`src/rtl/rv32_mod_muldiv_seq.sv`:
```
// rv32_mod_muldiv_seq: iterative RV32M multiply/divide sequencer.
// Radix-2 shift/add multiply, restoring divide, one-cycle sign fixup.
module rv32_mod_muldiv_seq #(
  parameter int FAST_SPECIAL = 1,
  parameter int TAG_W        = 5
) (
  input  logic             clk,
  input  logic             rst,
  input  logic             req_valid,
  output logic             req_ready,
  input  logic [2:0]       req_op,
  input  logic [31:0]      req_rs1,
  input  logic [31:0]      req_rs2,
  input  logic [TAG_W-1:0] req_tag,
  input  logic             flush,
  output logic             resp_valid,
  input  logic             resp_ready,
  output logic [31:0]      resp_data,
  output logic [TAG_W-1:0] resp_tag,
  output logic             busy
);

  typedef enum logic [1:0] {
    S_IDLE, S_CALC, S_FIX, S_DONE
  } state_t;

  localparam logic [2:0] OP_MUL    = 3'b000;
  localparam logic [2:0] OP_MULH   = 3'b001;
  localparam logic [2:0] OP_MULHSU = 3'b010;
  localparam logic [2:0] OP_MULHU  = 3'b011;
  localparam logic [2:0] OP_DIV    = 3'b100;
  localparam logic [2:0] OP_DIVU   = 3'b101;
  localparam logic [2:0] OP_REM    = 3'b110;

  state_t           state_q, state_d;
  logic [2:0]       op_q, op_d;
  logic [TAG_W-1:0] tag_q, tag_d;
  logic [31:0]      a_q, a_d;
  logic [31:0]      b_q, b_d;
  logic [31:0]      res_q, res_d;
  logic             neg_a_q, neg_a_d;
  logic             neg_b_q, neg_b_d;
  logic             dz_q, dz_d;
  logic [4:0]       cnt_q, cnt_d;
  logic [63:0]      acc_q, acc_d;

  logic        sgn_a, sgn_b;
  logic        in_neg_a, in_neg_b;
  logic        in_dz, in_ovf, early;
  logic [31:0] in_a, in_b, spec_res;

  assign sgn_a = (req_op == OP_MULH)
              || (req_op == OP_MULHSU)
              || (req_op == OP_DIV)
              || (req_op == OP_REM);
  assign sgn_b = (req_op == OP_MULH)
              || (req_op == OP_DIV)
              || (req_op == OP_REM);

  assign in_neg_a = sgn_a & req_rs1[31];
  assign in_neg_b = sgn_b & req_rs2[31];
  assign in_a = in_neg_a ? -req_rs1 : req_rs1;
  assign in_b = in_neg_b ? -req_rs2 : req_rs2;

  assign in_dz  = (req_rs2 == 32'd0);
  assign in_ovf = ((req_op == OP_DIV) || (req_op == OP_REM))
               && (req_rs1 == 32'h8000_0000)
               && (req_rs2 == 32'hFFFF_FFFF);
  assign early  = (FAST_SPECIAL != 0) && req_op[2]
               && (in_dz || in_ovf);

  // req_op[1] distinguishes REM/REMU from DIV/DIVU
  assign spec_res = in_dz
    ? (req_op[1] ? req_rs1 : 32'hFFFF_FFFF)
    : (req_op[1] ? 32'd0 : 32'h8000_0000);

  logic [32:0] mul_sum, rem_sh;
  logic        div_ge;
  logic [31:0] div_rem;

  assign mul_sum = {1'b0, acc_q[63:32]}
                 + (acc_q[0] ? {1'b0, a_q} : 33'd0);
  assign rem_sh  = {acc_q[63:32], acc_q[31]};
  assign div_ge  = rem_sh >= {1'b0, b_q};
  assign div_rem = div_ge ? (rem_sh[31:0] - b_q)
                          : rem_sh[31:0];

  logic [63:0] prod;
  logic [31:0] quo, rem;

  assign prod = (neg_a_q ^ neg_b_q) ? -acc_q : acc_q;
  assign quo  = dz_q ? 32'hFFFF_FFFF
              : ((neg_a_q ^ neg_b_q) ? -acc_q[31:0]
                                     : acc_q[31:0]);
  assign rem  = neg_a_q ? -acc_q[63:32] : acc_q[63:32];

  always_comb begin
    state_d = state_q;
    op_d    = op_q;
    tag_d   = tag_q;
    a_d     = a_q;
    b_d     = b_q;
    res_d   = res_q;
    neg_a_d = neg_a_q;
    neg_b_d = neg_b_q;
    dz_d    = dz_q;
    cnt_d   = cnt_q;
    acc_d   = acc_q;
    if (flush) begin
      state_d = S_IDLE;
    end else begin
      unique case (state_q)
        S_IDLE: begin
          if (req_valid) begin
            op_d    = req_op;
            tag_d   = req_tag;
            a_d     = in_a;
            b_d     = in_b;
            neg_a_d = in_neg_a;
            neg_b_d = in_neg_b;
            dz_d    = in_dz;
            cnt_d   = 5'd31;
            acc_d   = req_op[2] ? {32'd0, in_a}
                                : {32'd0, in_b};
            if (early) begin
              res_d   = spec_res;
              state_d = S_DONE;
            end else begin
              state_d = S_CALC;
            end
          end
        end
        S_CALC: begin
          acc_d = op_q[2]
            ? {div_rem, acc_q[30:0], div_ge}
            : {mul_sum, acc_q[31:1]};
          if (cnt_q == 5'd0) begin
            state_d = S_FIX;
          end else begin
            cnt_d = cnt_q - 5'd1;
          end
        end
        S_FIX: begin
          unique case (op_q)
            OP_MUL:    res_d = prod[31:0];
            OP_MULH,
            OP_MULHSU,
            OP_MULHU:  res_d = prod[63:32];
            OP_DIV,
            OP_DIVU:   res_d = quo;
            default:   res_d = rem;
          endcase
          state_d = S_DONE;
        end
        S_DONE: begin
          if (resp_ready) state_d = S_IDLE;
        end
        default: state_d = S_IDLE;
      endcase
    end
  end

  always_ff @(posedge clk) begin
    if (rst) begin
      state_q <= S_IDLE;
      op_q    <= '0;
      tag_q   <= '0;
      a_q     <= '0;
      b_q     <= '0;
      res_q   <= '0;
      neg_a_q <= 1'b0;
      neg_b_q <= 1'b0;
      dz_q    <= 1'b0;
      cnt_q   <= '0;
      acc_q   <= '0;
    end else begin
      state_q <= state_d;
      op_q    <= op_d;
      tag_q   <= tag_d;
      a_q     <= a_d;
      b_q     <= b_d;
      res_q   <= res_d;
      neg_a_q <= neg_a_d;
      neg_b_q <= neg_b_d;
      dz_q    <= dz_d;
      cnt_q   <= cnt_d;
      acc_q   <= acc_d;
    end
  end

  assign req_ready  = (state_q == S_IDLE);
  assign resp_valid = (state_q == S_DONE);
  assign busy       = (state_q != S_IDLE);
  assign resp_data  = res_q;
  assign resp_tag   = tag_q;

endmodule
```
`config.mk`:
```
export PLATFORM = ihp-sg13g2
export DESIGN_NAME = rv32_mod_muldiv_seq
export DESIGN_NICKNAME = d
export VERILOG_FILES = /design/src/rtl/rv32_mod_muldiv_seq.sv
export SDC_FILE = /design/constraint.sdc
export NUM_CORES = 1
export LEC_CHECK = 0
export BUFFER_PORTS_ARGS = -buffer_cell sg13g2_buf_2
export CAP_MARGIN = 25
export CORE_ASPECT_RATIO = 0.7
export CORE_MARGIN = 30
export CORE_UTILIZATION = 58
export DETAILED_ROUTE_END_ITERATION = 10
export GPL_TIMING_DRIVEN = 0
export MAX_ROUTING_LAYER = Metal4
export PLACE_DENSITY_LB_ADDON = 0.12
export REMOVE_ABC_BUFFERS = 1
export SLEW_MARGIN = 30
export SYNTH_ARGS = -nofsm -noshare
export SYNTH_HDL_FRONTEND = slang
export SYNTH_SLANG_ARGS = --single-unit
```
`constraint.sdc`:
```
create_clock -name clk -period 2.5 [get_ports clk]
set_input_delay 0.25 -clock clk [delete_from_list [all_inputs] [get_ports clk]]
set_output_delay 0.25 -clock clk [all_outputs]
set_load 0.05 [all_outputs]
```
==> results of run 1 <==
## report_power, final
group          switching [mW]  internal, mW
clock                    1.21          2.86
combinational            1.03         0.571
sequential              0.109          4.02
## worst max-delay path by stage
stage,start,end
final,acc_q[0],acc_q[63]
after global routing,acc_q[0],acc_q[61]
after CTS,acc_q[31],acc_q[63]
after detailed placement,req_rs2[0],resp_data[16]
after global placement,state_q[0],a_q[6]
after floorplan,state_q[0],acc_q[31]
## cell type report
class | instances | share of cell area (%)
multi-input cells | 2151 | 54.0
clock inverters | 14 | 0.192
repair buffers | 577 | 13.6
flip-flops and latches | 178 | 22.0
inverters | 92 | 1.30
tie cells | 178 | 3.26
clock buffers | 49 | 5.61
## sequential cells by signal, indices dropped and copies added (netlist names)
register   cells
op_q           3
neg_a_q        1
resp_tag       5
neg_b_q        1
a_q           32
resp_data     32
cnt_q          5
dz_q           1
state_q        2
b_q           32
acc_q         64
## cell families after synthesis
kind of cell / share of synthesized area, %
and+or+nand+nor: 29.9
AOI/OAI and AO/OA: 21.4
buffers and inverters: 10.9
xor gates and xnor gates: 9.41
DFF: 26.3
muxes: 2.13
other: 0.0219
## Yosys cell counts, types with 68 or more instances
library cell	n	area [sq um]
dfrbpq_1	178	8720
buf_1	334	2420
nor2_1	368	2670
xnor2_1	147	2130
inv_1	92	501
o21ai_1	288	2610
nand3_1	82	744
nand2_1	308	2240
nor3_1	108	980
xor2_1	68	987
a21oi_1	276	2500
a22oi_1	74	803
## metal layers
metal   vias up  track usage (%)  part of all wire [%]
Metal4        0             1.03                    11
Metal3     1851             26.9                    49
Metal5        -                -                     0
Metal2    10300             32.3                    40
Metal1    10200                -                     -
## per-stage QoR
step | hold slack [ns] | std cells
3_3_place_gp | 0.270 | 2715
6_report | 0.120 | 3239
3_5_place_dp | 0.275 | 3012
5_1_grt | 0.0819 | 3239
2_1_floorplan | 0.276 | 2599
4_1_cts | 0.0744 | 3178
## worst max-delay path, delay by kind of cell, from the launching register on
family                 cells  cell delay [ns]
AO/OA/AOI/OAI              5             0.62
XOR/XNOR                   1             0.15
buffers and inverters      8             0.72
flip-flops                 1             0.25
AND/OR/NAND/NOR            6             0.72
## repair_timing
action | CTS | global route
setup endpoints to repair | 98 | 89
gates resized for setup | 147 | 126
gates cloned | 0 | 0
pin swaps | 70 | 90
setup buffers | 110 | 74
==> summary.md, run 1 <==
| Metric | Value |
|---|---|
| TritonCTS clock tree | `done` |
| Time the worst path needs with I/O delays and setup | `2.62 ns` |
| First-pass GRT wire length | `approximately 160000 um` |
| Port buffer count | `116` |
| Flops & latches, synth | `178` |
| Metal4 Routed Length | `between 10000 and 15000 um` |
| Synth cell types | `34` |
| VDD IR max | `11.6 mV` |
| Routed WL per cell | `33.4 um` |
| Post-route setup TNS | `-0.859 ns` |
| Aggregate global routing overflow | `0` |
| Layout Utilization | `a little over two thirds` |
| Critical Path Sink Type | `flip-flop` |
| CORE AREA | `about 56000 sq um` |
| Pin count of the biggest net entering global routing | `17` |
| Placed inst area | `34600 sq um` |
| Worst Skew | `0.00543 ns` |
| Ant diodes | `0` |
| Critical path's slowest cell | `dfrbpq_2` |
| H-tree depth | `5` |
| Post-layout worst setup margin | `-0.121 ns` |
| Layout Cell Area excl Fill | `39600 sq um` |
| Crit-path max FO | `6` |
| Power density over the cells | `247 nW/um^2` |
| Tap Cells | `0` |
| CP max stage delay | `0.25 ns` |
| Failing checks | `fanout limit, setup timing` |
| GRT Overall Usage | `20.6%` |
| FF+latch area | `8730 sq um` |
| Later-pin clock latency in the skew report | `0.30 ns` |
| Status | `finished with violations` |
| Final GP Congestion | `0.689` |
| Share of cells above drive strength 1 | `12.2%` |
| Multi-input logic area | `21400 sq um` |
| Worst EP required | `2.65 ns` |
| Final wirelength | `approximately 110000 um` |
| Die H | `260 um` |
| CTS sink cnt | `approximately 180` |
| Root Driver | `buf_16` |
| Reg2Reg Setup Slack | `-0.12 ns` |
| Vias | `22400` |
| Vias in the first global route | `20900` |
| Slew @ Worst Pin | `0.586 ns` |
| Cell Area, Synth | `roughly 33000 sq um` |
| Post-DRT Antenna Nets | `0` |
| Max_slew headroom | `76.6%` |
| Routed length on Metal2 | `42900 um` |
| Die width | `346 um` |
| Hold depth | `3` |
| Max-cap violations | `0` |
| Arrival time at the worst endpoint | `2.77 ns` |
| Initial Util | `59.1%` |
| # hold bufs at CTS | `0` |
| Pre-CTS WS | `-1.36 ns` |
| Initial antenna violation count | `0` |
| Rows | `52` |
| Worst Setup Start Kind | `flip-flop` |
| # fillers | `2766` |
| Power, Total | `9.80 mW` |
| Reg-to-reg endpoint | `acc_q[63]` |
| WS Path Type | `reg2reg` |
| Most frequent cells in the layout | `358 x nor2_1, 346 x buf_1, 292 x nand2_1` |
| HP Class | `in2reg` |
| DIE AREA | `90000 sq um` |
| Clock transition at path regs | `0.02 ns` |
| DRT iter0 DRCs | `2326` |
| Pins over their fanout limit | `1` |
| Hold EP | `resp_tag[3]` |
| Period utilisation layout | `105%` |
| Final setup vio count | `17` |
| Metal3 wire len | `between 50000 and 60000 um` |
| Final hold viol count | `0` |
| Synth Flop Type | `dfrbpq_1` |
| Reg-to-Reg Start | `acc_q[0]` |
| HPWL after detailed placement | `83500 um` |
| Vias/cell | `6.91` |
| Pleak | `1280 nW` |
| Max-slew violation count | `0` |
| CP Cell Sequence | `buf_8 > buf_16 > buf_16 > buf_16 > buf_16 > nand2_2 > xnor2_1 > or2_1 > nor4_2 > o21ai_1 > buf_2 > buf_1 > a21oi_2 > or3_1 > o21ai_1 > buf_1 > o21ai_1 > or2_1 > nand4_1 > a221oi_1` |
| Post-Synthesis Cells | `2809` |
| Max clock buf depth | `3` |
| FF-to-FF path depth | `20` |
| Post-synthesis sequential area ratio | `a little over a quarter` |
| Yosys warnings | `1` |
| RSZ-0062 raised after global routing | `true` |
| Residual DRC | `0` |
| Hold Startpoint | `req_tag[3]` |
| Synthesized area per cell | `11.8 sq um` |
| Layout area overhead | `19.4%` |
| Initial DRT Pass Iterations | `5` |
| Most common cell after layout, fill and taps aside | `nor2_1` |
| Most used cell along the critical path | `buf_16` |
| Final net count | `~3300` |
| CTS buffer count | `49` |
| Ports | `around 120` |
| Fmax | `about 380 MHz` |
Note: power is estimated with default switching activity, not from simulation.
==> run 2, diff against run 1 <==
--- a/config.mk
+++ b/config.mk
@@ -5,11 +5,12 @@
 export SDC_FILE = /design/constraint.sdc
 export NUM_CORES = 1
 export LEC_CHECK = 0
+export ABC_AREA = 1
 export BUFFER_PORTS_ARGS = -buffer_cell sg13g2_buf_2
 export CAP_MARGIN = 25
 export CORE_ASPECT_RATIO = 0.7
 export CORE_MARGIN = 30
-export CORE_UTILIZATION = 58
+export CORE_UTILIZATION = 57
 export DETAILED_ROUTE_END_ITERATION = 10
 export GPL_TIMING_DRIVEN = 0
 export MAX_ROUTING_LAYER = Metal4
==> constraint.sdc (replaced) <==
create_clock -name clk -period 2.5 [get_ports clk]
set_input_delay 0.25 -clock clk [delete_from_list [all_inputs] [get_ports clk]]
set_output_delay 0.25 -clock clk [all_outputs]
set_load 0.01 [all_outputs]
==> summary.md, run 2 <==
| Metric | Value |
|---|---|
| CORE AREA | `49800 sq um (-11%)` |
| Worst EP required | `2.76 ns (+0.11 ns)` |
| Critical Path Sink Type | `flip-flop` |
| Fmax | `227 MHz (-41%)` |
| HPWL after detailed placement | `74900 um (-10%)` |
| DRT iter0 DRCs | `2397 (+3.1%)` |
| Most frequent cells in the layout | `485 x buf_1, 330 x a21oi_1, 318 x nand2_1` |
| Tap Cells | `0 (unchanged)` |
| CTS sink cnt | `178 (unchanged)` |
| Share of cells above drive strength 1 | `13.8% (+1.5 points)` |
| Routed WL per cell | `32.4 um (-3.2%)` |
| Final net count | `3249 (-1.7%)` |
| Time the worst path needs with I/O delays and setup | `4.41 ns (+1.79 ns)` |
| HP Class | `in2reg` |
| Post-DRT Antenna Nets | `0 (unchanged)` |
| Most used cell along the critical path | `nor2_2` |
| VDD IR max | `15.0 mV (+30%)` |
| Commonest cells in the synthesized netlist | `378 x nand2_1, 347 x a21oi_1, 299 x o21ai_1` |
| Crit-path max FO | `6 (unchanged)` |
| Post-Synthesis Cells | `2493 (-11%)` |
| First-pass GRT wire length | `145000 um (-7.1%)` |
| Yosys warnings | `1 (unchanged)` |
| Most instantiated library cell after synthesis | `nand2_1` |
| Die H | `249 um (-4.4%)` |
| Pins over their fanout limit | `1 (unchanged)` |
| GRT Overall Usage | `21.5% (+0.84 points)` |
| Post-layout worst setup margin | `-1.91 ns (-1.79 ns)` |
| Status | `finished with violations` |
| Residual DRC | `0 (unchanged)` |
| Final hold viol count | `0 (unchanged)` |
| Final wirelength | `103000 um (-4.9%)` |
| Post-route insts no fill | `3184 (-1.7%)` |
| Flops & latches, synth | `178 (unchanged)` |
| Period utilisation layout | `177% (+72 points)` |
| Aggregate global routing overflow | `0 (unchanged)` |
| Initial DRT Pass Iterations | `7 (+2)` |
| RSZ-0062 raised after global routing | `true` |
| CTS buffer count | `49 (unchanged)` |
| Slew @ Worst Pin | `0.741 ns (+0.156 ns)` |
| Vias | `21400 (-4.5%)` |
| Failing checks | `fanout limit, setup timing` |
| # fillers | `2322 (-16%)` |
| Vias in the first global route | `19400 (-7.2%)` |
| Vias/cell | `6.71 (-2.9%)` |
| # hold bufs at CTS | `0 (unchanged)` |
| Top cells by area, synth | `dfrbpq_1 30%, a21oi_1 11%, nand2_1 9.5%` |
| Placed cells | `2806 (-6.8%)` |
| Synth cell types | `36 (+5.9%)` |
| TritonCTS clock tree | `done` |
| Rows | `49 (-5.8%)` |
| Power density over the cells | `240 nW/um^2 (-3.2%)` |
| Arrival time at the worst endpoint | `4.67 ns (+1.90 ns)` |
| WHS | `0.0331 ns (-0.0866 ns)` |
| Synthesized area per cell | `11.6 sq um (-1.6%)` |
| Worst Setup Start Kind | `flip-flop` |
| Metal4 Routed Length | `15100 um (+26%)` |
| Post-synthesis sequential area ratio | `30.1% (+3.8 points)` |
| WS Path Type | `reg2reg` |
| Final setup vio count | `93 (+76)` |
| Clock transition at path regs | `0.03 ns (about the same)` |
| Final GP Congestion | `0.670 (-2.7%)` |
| Max-cap violations | `0 (unchanged)` |
| Max-slew violation count | `0 (unchanged)` |
| Top layer in use | `Metal4` |
| Metal3 wire len | `47200 um (-12%)` |
| Cell Area, Synth | `29000 sq um (-13%)` |
| Max FFs per register | `64 (unchanged)` |
| Port buffer count | `116 (unchanged)` |
| Max clock buf depth | `3 (unchanged)` |
| H-tree depth | `5 (unchanged)` |
| DIE AREA | `81900 sq um (-8.9%)` |
| Synth area leader | `dfrbpq_1` |
| Biggest register | `acc_q` |
| Pin count of the biggest net entering global routing | `17 (unchanged)` |
| Synth Flop Type | `dfrbpq_1` |
| Die width | `329 um (-4.7%)` |
| Initial Util | `58.2% (-0.91 points)` |
| Max_slew headroom | `70.4% (-6.2 points)` |
| Pleak | `1070 nW (-16%)` |
| Routed length on Metal2 | `40700 um (-5.1%)` |
| Worst Skew | `0.0129 ns (+0.00752 ns)` |
| Later-pin clock latency in the skew report | `0.39 ns (+0.09 ns)` |
| Root Driver | `buf_8` |
| Initial antenna violation count | `0 (unchanged)` |
| Ant diodes | `0 (unchanged)` |
| Most common cell after layout, fill and taps aside | `buf_1` |
| CP max stage delay | `0.25 ns (about the same)` |
| Post-route setup TNS | `-103.77 ns (-102.91 ns)` |
| Ports | `117 (unchanged)` |
| Layout area overhead | `25.7%` |
| Post-synth top area share | `30.1% (+3.8 points)` |
| Critical path's slowest cell | `nand4_1` |
[run 2: worst paths after layout]
check	from	endpoint	slack [ns]	depth (start not counted)
worst max-delay path	acc_q[0]	resp_data[31]	-1.91	39
worst min-delay path	req_tag[0]	resp_tag[0]	0.03	3
worst max register to register	acc_q[0]	resp_data[31]	-1.91	39
worst min register to register	resp_data[0]	resp_data[0]	0.30	2
[run 2: cell families (layout without fill, tap and decap cells)]
kind of cell	Yosys count	count (layout)	share of synthesized area (%)
other cells	1	178	0.0251
buf+inv	481	995	11.6
compound gates	736	736	24.4
xor+xnor	111	111	5.56
simple gates	986	986	28.4
flops	178	178	30.1
[run 2: what timing repair did]
item / 4_1_cts / 5_1_grt
setup buffers: 241 / 133
gates cloned: 0 / 0
setup endpoints to repair: 143 / 129
pin swaps: 17 / 75
resized for setup: 107 / 161
[run 2: final cells by class]
type	instances	area [sq um]	area share (%)
clock inverters	14	76.2	0.209
multi-input cells	1833	17400	47.8
clock buffers	49	1500	4.13
repair buffers	667	5880	16.2
inverters	265	1540	4.23
tie cells	178	1290	3.55
flip-flops and latches	178	8730	24.0
[run 2: per-stage QoR]
step | power (mW) | area, sq um | worst slack (ns) | util [%]
2_1_floorplan | 4.97 | 28400 | -3.36 | -
3_3_place_gp | 5.42 | 29400 | -5.90 | 59.1
3_5_place_dp | 5.50 | 31200 | -3.09 | 62.6
4_1_cts | 8.46 | 34900 | -2.05 | 70.1
5_1_grt | 8.93 | 36400 | -2.06 | 73.2
6_report | 8.73 | 36400 | -1.91 | 73.2
[run 2: where the power goes]
part / total, mW / switching (mW) / internal [mW]
registers: 4.14 / 0.0895 / 4.05
logic: 1.61 / 1.08 / 0.533
clock network: 2.98 / 1.06 / 1.92
[run 2: routing by layer]
metal	GRT usage, %	vias up
Metal3	26.4	2029
Metal1	-	9614
Metal5	-	-
Metal2	34.2	9725
Metal4	2.54	0
[run 2: worst max-delay path: cells and delay by family (launching register included)]
| kind | cells | cell delay, ns |
|---|---|---|
| AND/OR/NAND/NOR | 26 | 2.80 |
| buffers and inverters | 9 | 0.75 |
| AO/OA/AOI/OAI | 3 | 0.40 |
| flip-flops | 1 | 0.19 |
| XOR/XNOR | 1 | 0.12 |
==> run 3, diff against run 2 <==
--- a/config.mk
+++ b/config.mk
@@ -9,8 +9,7 @@
 export BUFFER_PORTS_ARGS = -buffer_cell sg13g2_buf_2
 export CAP_MARGIN = 25
 export CORE_ASPECT_RATIO = 0.7
-export CORE_MARGIN = 30
-export CORE_UTILIZATION = 57
+export CORE_UTILIZATION = 54
 export DETAILED_ROUTE_END_ITERATION = 10
 export GPL_TIMING_DRIVEN = 0
 export MAX_ROUTING_LAYER = Metal4
==> summary.md, run 3 (synthesized netlist as in run 2, its figures left out) <==
| Metric | Value |
|---|---|
| Layout Cell Area excl Fill | `36100 sq um (-0.89%)` |
| Time the worst path needs with I/O delays and setup | `4.70 ns (+0.287 ns)` |
| Hold Startpoint | `req_tag[2]` |
| Metal3 wire len | `48300 um (+2.3%)` |
| Post-route setup TNS | `-129.06 ns (-25.29 ns)` |
| Ant diodes | `0 (unchanged)` |
| Ports | `117 (unchanged)` |
| Final net count | `3186 (-1.9%)` |
| DIE AREA | `71300 sq um (-13%)` |
| Most frequent cells in the layout | `393 x buf_1, 337 x a21oi_1, 319 x nand2_1` |
| Reg-to-Reg Start | `acc_q[0]` |
| Most common cell after layout, fill and taps aside | `buf_1` |
| Start point of the critical path | `req_rs2[1]` |
| DRT iter0 DRCs | `2309 (-3.7%)` |
| Worst Skew | `0.0129 ns (-0.00000460 ns)` |
| Die width | `312 um (-5.3%)` |
| Period utilisation layout | `188% (+11 points)` |
| Later-pin clock latency in the skew report | `0.39 ns (about the same)` |
| TritonCTS clock tree | `done` |
| VDD IR max | `5.98 mV (-60%)` |
| Rows | `50 (+2.0%)` |
| Final hold viol count | `0 (unchanged)` |
| First-pass GRT wire length | `145000 um (-0.48%)` |
| Vias | `20800 (-2.6%)` |
| Critical Path Sink Type | `flip-flop` |
| Post-route insts no fill | `3121 (-2.0%)` |
| Routed WL per cell | `32.8 um (+1.3%)` |
| Layout area overhead | `24.6%` |
| CORE AREA | `52300 sq um (+5.0%)` |
| # fillers | `2688 (+16%)` |
| Aggregate global routing overflow | `0 (unchanged)` |
| Max_slew headroom | `69.5% (-0.95 points)` |
| Most used cell along the critical path | `buf_1` |
| Final setup vio count | `109 (+17%)` |
| Pin count of the biggest net entering global routing | `17 (unchanged)` |
| Metal4 Routed Length | `12500 um (-17%)` |
| WHS | `0.0315 ns (-0.00154 ns)` |
| CTS sink cnt | `178 (unchanged)` |
| Max-slew violation count | `0 (unchanged)` |
| Post-DRT Antenna Nets | `0 (unchanged)` |
| Final wirelength | `102000 um (-0.73%)` |
| Root Driver | `buf_8` |
| H-tree depth | `5 (unchanged)` |
| Worst EP required | `2.77 ns (about the same)` |
| Die H | `229 um (-8.0%)` |
| Vias in the first global route | `19100 (-1.7%)` |
| HP Class | `in2reg` |
| Initial DRT Pass Iterations | `7 (unchanged)` |
| Port buffer count | `116 (unchanged)` |
| Pleak | `1220 nW (+14%)` |
| CTS buffer count | `49 (unchanged)` |
| Critical path's slowest cell | `nand3b_1` |
| Placed inst area | `31200 sq um (about the same)` |
| Residual DRC | `0 (unchanged)` |
| WS Path Type | `in2reg` |
| HPWL after detailed placement | `75000 um (+0.23%)` |
| Max-cap violations | `0 (unchanged)` |
| Max clock buf depth | `3 (unchanged)` |
| Vias/cell | `6.67 (-0.63%)` |
| Status | `finished with violations` |
| Pins over their fanout limit | `1 (unchanged)` |
| Crit-path max FO | `3 (-3)` |
| CP max stage delay | `0.17 ns (-0.08 ns)` |
| Post-layout worst setup margin | `-2.20 ns (-0.287 ns)` |
| Placed cells | `2805 (-0.036%)` |
| Biggest register | `acc_q` |
| Multi-input logic area | `17300 sq um (-0.31%)` |
| RSZ-0062 raised after global routing | `true` |
| FF+latch area | `8730 sq um (about the same)` |
| Final GP Congestion | `0.644 (-3.9%)` |
| Failing checks | `fanout limit, setup timing` |
| Fmax | `213 MHz (-6.1%)` |
| Tap Cells | `0 (unchanged)` |
| Power density over the cells | `241 nW/um^2 (+0.74%)` |
| Clock transition at path regs | `0.03 ns (about the same)` |
| Routed length on Metal2 | `41400 um (+1.8%)` |
| Power, Total | `8.71 mW (-0.15%)` |
| Worst Setup Start Kind | `primary input` |
| Share of cells above drive strength 1 | `14.7% (+0.92 points)` |
| Initial Util | `55.4% (-2.7 points)` |
| Slew @ Worst Pin | `0.765 ns (+0.0237 ns)` |
| Initial antenna violation count | `0 (unchanged)` |
| Max FFs per register | `64 (unchanged)` |
| Arrival time at the worst endpoint | `4.97 ns (+0.30 ns)` |
| GRT Overall Usage | `24.9% (+3.4 points)` |
## run 3: changes by cell type in the layout (fill, tap and decap cells not counted), sizes merged
cell	before	now
buf	716	649
dlygate4sd3	0	4
## run 3: final cells by class
cell class / instances / share of cell area (%)
clock buffers: 49 / 4.17
clock inverters: 14 / 0.211
flip-flops and latches: 178 / 24.2
multi-input cells: 1833 / 48.0
inverters: 265 / 4.37
tie cells: 178 / 3.58
repair buffers: 604 / 15.4
## run 3: through the flow
step	setup slack [ns]	utilization, %
detailed placement	-3.43	59.6
global route	-2.44	69.1
CTS	-1.45	66.7
global placement	-6.08	56.4
finish	-2.20	69.1
floorplan	-3.36	-
## run 3: what timing repair did
item                                    4_1_cts  5_1_grt
hold buffers                                  3        1
endpoints found under the setup margin      151      115
pin swaps                                    39       39
setup buffers                               170      120
hold endpoints to repair                      3        1
gates resized for setup                     169      123
## run 3: report_power, final
| group | switching, mW | internal [mW] |
|---|---|---|
| Combinational | 1.06 | 0.522 |
| Sequential | 0.0920 | 4.05 |
| Clock | 1.07 | 1.92 |
| Total | 2.22 | 6.49 |
## run 3: final timing paths
check | to | cells after the start | slack, ns
hold / removal | resp_tag[2] | 3 | 0.03
setup reg to reg | resp_data[25] | 39 | -1.65
setup / recovery | acc_q[9] | 63 | -2.20
hold reg to reg | resp_data[0] | 2 | 0.30
## run 3: worst max-delay path, delay by kind of cell
| kind | cells | cell delay, ns |
|---|---|---|
| buffers and inverters | 52 | 3.71 |
| and+or+nand+nor | 9 | 0.86 |
| xor gates and xnor gates | 1 | 0.14 |
| AOI/OAI and AO/OA | 1 | 0.05 |
## run 3: routing by layer
| metal | vias up | part of all wire, % | GRT usage, % |
|---|---|---|---|
| Metal4 | 0 | 12 | 1.61 |
| Metal2 | 9510 | 41 | 40.5 |
| Metal3 | 1811 | 47 | 30.8 |
| Metal5 | - | 0 | - |
| Metal1 | 9493 | - | - |
